==> src/rtl/multi_threshold_detector_pkg.sv <==
// rtl/multi_threshold_detector_pkg.sv - shared constants for the multi-channel onset/peak detector
package multi_threshold_detector_pkg;

  localparam logic [0:0] ST_IDLE   = 1'b0;
  localparam logic [0:0] ST_WINDOW = 1'b1;

  // A programmed quiet_len of zero still needs one quiet sample to close.
  localparam int unsigned QUIET_MIN = 1;

endpackage

==> src/rtl/multi_threshold_detector_channel.sv <==
// rtl/multi_threshold_detector_channel.sv - one channel: window FSM, peak tracking, event holding register
module threshold_channel
  import multi_threshold_detector_pkg::*;
#(
  parameter int DATA_W  = 32,
  parameter int TIME_W  = 32,
  parameter int QUIET_W = 16
) (
  input  logic               clk,
  input  logic               rst,
  input  logic               data_valid,
  input  logic [DATA_W-1:0]  data,
  input  logic [DATA_W-1:0]  high,
  input  logic [DATA_W-1:0]  low,
  input  logic [QUIET_W-1:0] quiet_len,
  input  logic [TIME_W-1:0]  timer,
  input  logic               ack,
  output logic               evt_valid,
  output logic [DATA_W-1:0]  evt_peak,
  output logic [TIME_W-1:0]  evt_time,
  output logic               overflow
);

  logic [0:0]         state_q, state_d;
  logic [DATA_W-1:0]  peak_q, peak_d;
  logic [TIME_W-1:0]  ptime_q, ptime_d;
  logic [QUIET_W-1:0] qcnt_q, qcnt_d;
  logic               evt_valid_q, evt_valid_d;
  logic [DATA_W-1:0]  evt_peak_q, evt_peak_d;
  logic [TIME_W-1:0]  evt_time_q, evt_time_d;
  logic               overflow_q, overflow_d;

  logic [QUIET_W-1:0] quiet_eff;
  logic [QUIET_W:0]   qcnt_next;
  logic               close;
  logic               consume;

  assign quiet_eff = (quiet_len == '0) ? QUIET_W'(QUIET_MIN) : quiet_len;
  // One extra bit so the close compare is still correct when qcnt is saturated.
  assign qcnt_next = {1'b0, qcnt_q} + (QUIET_W+1)'(1);
  assign consume   = ack & evt_valid_q;

  always_comb begin
    state_d = state_q;
    peak_d  = peak_q;
    ptime_d = ptime_q;
    qcnt_d  = qcnt_q;
    close   = 1'b0;
    if (data_valid) begin
      case (state_q)
        ST_IDLE: begin
          if (data > high) begin
            peak_d  = data;
            ptime_d = timer;
            qcnt_d  = '0;
            state_d = ST_WINDOW;
          end
        end
        default: begin
          if (data > high) begin
            qcnt_d = '0;
            if (data > peak_q) begin
              peak_d  = data;
              ptime_d = timer;
            end
          end else if (data >= low) begin
            qcnt_d = '0;
          end else begin
            qcnt_d = (&qcnt_q) ? qcnt_q : qcnt_next[QUIET_W-1:0];
            if (qcnt_next >= {1'b0, quiet_eff}) begin
              close   = 1'b1;
              state_d = ST_IDLE;
            end
          end
        end
      endcase
    end
  end

  always_comb begin
    evt_valid_d = evt_valid_q;
    evt_peak_d  = evt_peak_q;
    evt_time_d  = evt_time_q;
    overflow_d  = overflow_q;
    if (consume) begin
      evt_valid_d = 1'b0;
    end
    // A pending event wins over a new one unless it is being acked this cycle.
    if (close) begin
      if (!evt_valid_q || consume) begin
        evt_valid_d = 1'b1;
        evt_peak_d  = peak_q;
        evt_time_d  = ptime_q;
      end else begin
        overflow_d = 1'b1;
      end
    end
  end

  always_ff @(posedge clk) begin
    if (rst) begin
      state_q     <= ST_IDLE;
      peak_q      <= '0;
      ptime_q     <= '0;
      qcnt_q      <= '0;
      evt_valid_q <= 1'b0;
      evt_peak_q  <= '0;
      evt_time_q  <= '0;
      overflow_q  <= 1'b0;
    end else begin
      state_q     <= state_d;
      peak_q      <= peak_d;
      ptime_q     <= ptime_d;
      qcnt_q      <= qcnt_d;
      evt_valid_q <= evt_valid_d;
      evt_peak_q  <= evt_peak_d;
      evt_time_q  <= evt_time_d;
      overflow_q  <= overflow_d;
    end
  end

  assign evt_valid = evt_valid_q;
  assign evt_peak  = evt_peak_q;
  assign evt_time  = evt_time_q;
  assign overflow  = overflow_q;

endmodule

==> src/rtl/multi_threshold_detector.sv <==
// rtl/multi_threshold_detector.sv - shared sample-time counter plus NUM_CH independent detector channels
module multi_threshold_detector
  import multi_threshold_detector_pkg::*;
#(
  parameter int NUM_CH  = 4,
  parameter int DATA_W  = 32,
  parameter int TIME_W  = 32,
  parameter int QUIET_W = 16
) (
  input  logic                       clk,
  input  logic                       rst,
  input  logic [NUM_CH*DATA_W-1:0]   data,
  input  logic                       data_valid,
  input  logic [DATA_W-1:0]          high,
  input  logic [DATA_W-1:0]          low,
  input  logic [QUIET_W-1:0]         quiet_len,
  input  logic [NUM_CH-1:0]          ack,
  output logic [NUM_CH-1:0]          evt_valid,
  output logic [NUM_CH*TIME_W-1:0]   evt_time,
  output logic [NUM_CH*DATA_W-1:0]   evt_peak,
  output logic [NUM_CH-1:0]          overflow,
  output logic [TIME_W-1:0]          timer
);

  logic [TIME_W-1:0] timer_q, timer_d;

  always_comb begin
    timer_d = timer_q;
    if (data_valid) begin
      timer_d = timer_q + TIME_W'(1);
    end
  end

  always_ff @(posedge clk) begin
    if (rst) begin
      timer_q <= '0;
    end else begin
      timer_q <= timer_d;
    end
  end

  assign timer = timer_q;

  // Every channel stamps with the pre-increment timer so timestamps line up across channels.
  for (genvar c = 0; c < NUM_CH; c++) begin : g_ch
    threshold_channel #(
      .DATA_W (DATA_W),
      .TIME_W (TIME_W),
      .QUIET_W(QUIET_W)
    ) u_ch (
      .clk       (clk),
      .rst       (rst),
      .data_valid(data_valid),
      .data      (data[c*DATA_W +: DATA_W]),
      .high      (high),
      .low       (low),
      .quiet_len (quiet_len),
      .timer     (timer_q),
      .ack       (ack[c]),
      .evt_valid (evt_valid[c]),
      .evt_peak  (evt_peak[c*DATA_W +: DATA_W]),
      .evt_time  (evt_time[c*TIME_W +: TIME_W]),
      .overflow  (overflow[c])
    );
  end

endmodule

==> config.mk <==
export PLATFORM = asap7
export DESIGN_NAME = multi_threshold_detector
export DESIGN_NICKNAME = d
export VERILOG_FILES = /design/src/rtl/multi_threshold_detector_pkg.sv /design/src/rtl/multi_threshold_detector_channel.sv /design/src/rtl/multi_threshold_detector.sv
export SDC_FILE = /design/constraint.sdc
export NUM_CORES = 2
export LEC_CHECK = 0
export ABC_AREA = 1
export CAP_MARGIN = 20
export CORE_MARGIN = 1.5
export CORE_UTILIZATION = 59
export CORNER = BC
export CTS_CLUSTER_SIZE = 20
export DETAILED_ROUTE_END_ITERATION = 16
export DONT_BUFFER_PORTS = 1
export PLACE_DENSITY_LB_ADDON = 0.1
export SETUP_SLACK_MARGIN = 5.0
export SYNTH_ARGS = -nofsm -noshare
export SYNTH_HDL_FRONTEND = slang
export SYNTH_HIERARCHICAL = 1
export SYNTH_MINIMUM_KEEP_SIZE = 0
export SYNTH_SLANG_ARGS = --single-unit
==> constraint.sdc <==
# times in ps, capacitances in fF
create_clock -name clk -period 295 [get_ports clk]
set_input_delay 29.5 -clock clk [delete_from_list [all_inputs] [get_ports clk]]
set_output_delay 29.5 -clock clk [all_outputs]
set_load 5 [all_outputs]
Yosys cells after proc, flatten, opt, wreduce, memory -nomap -nowiden:

Index checks and enable logic that the tools add are counted.
W data, S select, Z words.

* add/subtract/negate cells: 5
* reductions and logical operators: 33
* $lt $le $gt $ge: 16
* mux-type cells: 105
* bitwise gates (word level): 8
* equality and inequality tests: 8

Operators with widths (count)
* $mux W32: 32
* $mux W16: 21
* $gt A32 B32 Y1: 8
* $ge A32 B32 Y1: 4
* $add A16 B1 Y17 const B: 4
* $ge A17 B16 Y1: 4
* $reduce_and A16 Y1: 4
* $mux W1: 52
* $add A32 B1 Y32 const B: 1
* $reduce_and A3 Y1: 8
* $logic_not A16 Y1: 1
* $reduce_and A2 Y1: 8
* $ne A3 B1 Y1 const B: 4
* $ne A2 B2 Y1 const B: 4
* $reduce_bool A2 Y1: 4
* $and A1 B1 Y1: 4
* $logic_not A1 Y1: 4
* $logic_or A1 B1 Y1: 4
* $not A1 Y1: 4

* register bits after elaboration: 620
* input bits: 215

Depth between registers and ports, before layout:

* depth in word-level cells: 9
* gate-level depth with buffers: 20
* gate-level depth less buffers: 18

Hierarchy:

Netlist, hierarchy kept.

By module, submodules not included
* threshold_channel (g_ch[0].u_ch ...): area an instance 174.231 µm², times used 3, cells an instance 1470
* threshold_channel (g_ch[3].u_ch): area an instance 172.029 µm², times used 1, cells an instance 1450
* multi_threshold_detector: area an instance 34.657 µm², times used 1, cells an instance 280

Least setup slack after synthesis:

Ideal clock, no wire load.

* kind: flip-flop to flip-flop
* from: register g_ch[0].u_ch.qcnt_q[0]
* to: register g_ch[0].u_ch.evt_peak_q[0]
* stages on the path, launching flop included: 18
* arrival time: 322.0 ps
* clock period less this slack: 333.7 ps
* slack: -38.7 ps
* required time: 283.4 ps
* path buffers: 2
* library setup time: 11.6 ps
* path through: DFFHQNx1 > NOR2x2 > NAND2x2 > NOR2x2 > NAND2x1 > INVx1 > NOR2x1 > XOR2x2 > NAND2x2 > NOR2x1 > NAND2x1 > NOR2x1 > OAI21x1 > NOR2x1 > BUFx6f > BUFx6f > NAND3x1 > AOI21x1

* word-level cells in the longest chain between the ends: 8

Ends and longest elaborated chain
* start: declaration: RTL line multi_threshold_detector_channel.sv:27 `logic [QUIET_W-1:0] qcnt_q, qcnt_d;`
* start signal: assignment: RTL line multi_threshold_detector_channel.sv:114 `qcnt_q <= qcnt_d;`
* $add A16 B1 Y17: RTL line multi_threshold_detector_channel.sv:40 `assign qcnt_next = {1'b0, qcnt_q} + (QUIET_W+1)'(1);`
* $ge A17 B16 Y1: RTL line multi_threshold_detector_channel.sv:70 `if (qcnt_next >= {1'b0, quiet_eff}) begin`
* $mux W1: RTL line multi_threshold_detector_channel.sv:70
* $mux W1: RTL line multi_threshold_detector_channel.sv:66 `end else if (data >= low) begin`
* $mux W1: RTL line multi_threshold_detector_channel.sv:60 `if (data > high) begin`
* $mux W1: RTL line multi_threshold_detector_channel.sv:50 `case (state_q)`
* $mux W1: RTL line multi_threshold_detector_channel.sv:49 `if (data_valid) begin`
* $reduce_and A2 Y1 (no line)
* end signal: assignment: RTL line multi_threshold_detector_channel.sv:116 `evt_peak_q <= evt_peak_d;`
* end: declaration: RTL line multi_threshold_detector_channel.sv:29 `logic [DATA_W-1:0] evt_peak_q, evt_peak_d;`

Every way passes these cells.
A chain may end at the register's enable or synchronous reset.

Worst setup path in the final report:

* from: register g_ch[2].u_ch.qcnt_q[1]
* to: register g_ch[2].u_ch.evt_time_q[7]

* word-level cells in the longest chain between the ends: 8

Ends and longest elaborated chain
* start: declaration: RTL line multi_threshold_detector_channel.sv:27
* start signal: assignment: RTL line multi_threshold_detector_channel.sv:114
* $add A16 B1 Y17: RTL line multi_threshold_detector_channel.sv:40
* $ge A17 B16 Y1: RTL line multi_threshold_detector_channel.sv:70
* $mux W1: RTL line multi_threshold_detector_channel.sv:70
* $mux W1: RTL line multi_threshold_detector_channel.sv:66
* $mux W1: RTL line multi_threshold_detector_channel.sv:60
* $mux W1: RTL line multi_threshold_detector_channel.sv:50
* $mux W1: RTL line multi_threshold_detector_channel.sv:49
* $reduce_and A2 Y1 (no line)
* end signal: assignment: RTL line multi_threshold_detector_channel.sv:117 `evt_time_q <= evt_time_d;`
* end: declaration: RTL line multi_threshold_detector_channel.sv:30 `logic [TIME_W-1:0] evt_time_q, evt_time_d;`

Every way passes these cells.

==> summary.txt <==
Initial Util -> 0.597
Failing checks -> setup timing
Share of layout cells above drive strength 1 -> 0.322
Seq. cell area -> 181 sq um
Post-Synthesis Cells -> 6140
P per Cell Area -> 9430 mW/mm^2
Worst Path Max Fanout -> 6
Avg Vias per Cell -> 7.74
Pre-CTS WS -> -35.2 ps
Slowest cell on the critical path -> DFFHQNx1
Final Skew -> 10.1 ps
Finish-stage setup viols -> 270
Tmin final -> 344 ps
Max-cap violation count -> 0
First-pass iteration count of the detailed router -> 6
Core Region -> 0.00122 sq mm
CTS Sinks -> 620
Data required time of the worst path -> 356 ps
Hold Crit Class -> input pin to flip-flop
Global route total overflow -> 0
First-pass GRT wire length -> 29300 microns
Antenna-violating nets left -> 0
Average cell area after synthesis -> 0.119 sq um
Final Slew Violations -> 0
Top Family by Delay on Critical Path -> buffers and inverters
Fmax achieved -> 2910 MHz
Worst-Margin Slew -> 244 ps
Row count -> 129
Final worst slack -> -48.8 ps
Worst-Skew Late Latency -> 79 ps
PortBufs -> 0
Part of the Yosys area used for sequential elements -> 0.248
Total global routing track utilization -> 0.162
Root buffer cell -> BUFx8
Routed WL per cell -> 2.82 microns
Worst hold slack -> 7.41 ps
Most frequent cell after synthesis -> INVx1
Synthesized flop and latch total -> 620
Crit start category -> flip-flop
Arrival time at the worst endpoint -> 405 ps
Final WL -> 21000 microns
Vias in the first global route -> 50900
Post-Layout Inst Area -> 879 sq um
Hpwl dp -> 14700 microns
Max incr delay on CP -> 47 ps
Cell Chain, Critical Path -> NOR2x2 > NAND2x2 > BUFx6f > BUFx3 > OAI21x1 > NAND2x1 > BUFx3 > NOR2x1 > MAJx2 > AOI21x1 > OAI21x1 > BUFx3 > NAND2x1 > AOI21x1 > NAND2x2 > BUFx6f > BUFx6f > OAI21x1 > AOI21x1
NumNets Final -> 7325
Cell Area, Placed -> 773 sq um
Top cells by count, synth -> INVx1 (1143), AOI21x1 (697), OAI21x1 (674), DFFHQNx1 (620), NAND3x1 (580)
H-tree Lvls -> 2
CTS tree -> built
RSZ-0062 raised after global routing -> true
Buf+Inv Stages, Crit Path -> 6
I/O Pins -> 511
Clock tree buffer depth -> 3
Slew HR -> 0.239
Die height -> 38.2 microns
Area leader, netlist -> DFFHQNx1
Post-synth cell types -> 39
Leak -> 620 nW
Worst setup EP type -> flip-flop
Final Wtd Congestion -> 0.605
VDD IR max -> 5.35 mV
Number of remaining DRC errors -> 0
Iteration-0 DRC count of the detailed router -> 990
Die Wd -> 38.2 microns
Post-synthesis net count -> 6355
Fin crit share -> 1.17
Status -> finished, violations left
CP Class -> flip-flop to flip-flop
Post-Layout Cell Count -> 7448
Dominant synthesized flop cell -> DFFHQNx1
Area Growth Syn to Fin -> 20.5%
Ant. Diodes -> 0
Worst-path clk slew -> 22 ps
Area occupied by multi-input gates -> 491 sq um
Ranking of synthesized cells by area -> DFFHQNx1 (25%), NAND3x1 (13%), AOI21x1 (11%)
Vias -> 57700
Largest net degree at the start of global routing -> 152
Placed Instances -> 6632
Yosys warns -> 36
Post-synth ARST share -> 0
Yosys top cell area share -> 0.248
Die ar. -> 0.00146 sq mm
Number of fillers in the final layout -> 6086
Cell area after synthesis -> 729 sq um
Final hold vios -> 0
TritonCTS Buffers -> 38
[worst register-to-register path, stage by stage, from the launching register on]
cell,delay [ps]
DFFHQNx1,47
NOR2x2,19
NAND2x2,18
BUFx6f,18
BUFx3,16
OAI21x1,8
NAND2x1,12
BUFx3,16
NOR2x1,7
MAJx2,20
AOI21x1,11
OAI21x1,14
BUFx3,17
NAND2x1,8
AOI21x1,12
NAND2x2,18
BUFx6f,23
BUFx6f,23
OAI21x1,11
AOI21x1,10
[path summary, 6_finish.rpt]
kind	from	to	slack [ps]	cells after the start
max reg2reg	g_ch[2].u_ch/qcnt_q[1]$_SDFFE_PP0P_	g_ch[2].u_ch/evt_time[7]$_SDFFE_PP0P_	-49	19
min	data[16]	g_ch[0].u_ch/peak_q[16]$_SDFFE_PP0P_	7	6
min reg2reg	g_ch[2].u_ch/overflow$_SDFFE_PP0P_	g_ch[2].u_ch/overflow$_SDFFE_PP0P_	38	1
max	g_ch[2].u_ch/qcnt_q[1]$_SDFFE_PP0P_	g_ch[2].u_ch/evt_time[7]$_SDFFE_PP0P_	-49	19
[through the flow]
step / power (W) / setup TNS, ps / util
3_3_place_gp: 0.00551 / -6532 / 0.632
6_report: 0.00829 / -9791 / 0.719
2_1_floorplan: 0.00525 / -6611 / -
4_1_cts: 0.00815 / -9149 / 0.690
5_1_grt: 0.00846 / -12696 / 0.719
3_5_place_dp: 0.00553 / -7869 / 0.632
[layout by cell type (no fill, tap or decap), drive strengths merged, types with 90 or more instances in the layout]
cell type	instances
NAND2	443
BUF	1357
AND2	155
OAI21	674
NOR2	527
INV	1157
XOR2	90
MAJ	123
AOI21	697
DFFHQN	620
AO21	159
OA21	103
NAND3	581
[final cells by class]
type,instances,area share
Multi-Input combinational cell,3990,0.558
Sequential cell,620,0.206
Timing Repair Buffer,1308,0.151
Inverter,1152,0.0583
Clock buffer,49,0.0148
Tap cell,323,0.0107
Clock inverter,6,0.00114
[power breakdown]
group	total [W]	switching, W	internal (W)	leakage (nW)
Combinational	0.00244	0.00129	0.00115	504
Sequential	0.00337	0.0000824	0.00329	102
Clock	0.00247	0.00122	0.00126	13.6
[cell families after synthesis]
group | synth area share
xor gates and xnor gates | 0.0385
AOI/OAI and AO/OA | 0.274
adders and majority gates | 0.0221
and+or+nand+nor | 0.306
DFF | 0.248
buffers and inverters | 0.112
[registers in the layout (all words and copies together), names as in the netlist]
name,flops
g_ch.u_ch/evt_peak,128
g_ch.u_ch/evt_time,128
g_ch.u_ch/evt_valid,4
g_ch.u_ch/overflow,4
g_ch.u_ch/peak_q,128
g_ch.u_ch/ptime_q,128
g_ch.u_ch/qcnt_q,64
g_ch.u_ch/state_q,4
timer,32
[per-layer routing]
metal	part of all wire	GRT usage	wire [microns]	vias up
M1	-	-	-	21500
M2	0.31	0.334	6520	31500
M3	0.50	0.343	10400	3912
M4	0.14	0.0585	2870	700
M5	0.056	0.0512	1180	8
M6	0.00033	0	7	0
M7	0	0	0	-
[repair_timing]
action                                  4_1_cts  5_1_grt
hold endpoints to repair                    310       72
hold buffers                                589       26
setup buffers                                40       92
pin swaps                                    69      119
cloned                                       15       35
endpoints found under the setup margin      278      548
No activity file was read; power rests on OpenSTA's default activity.
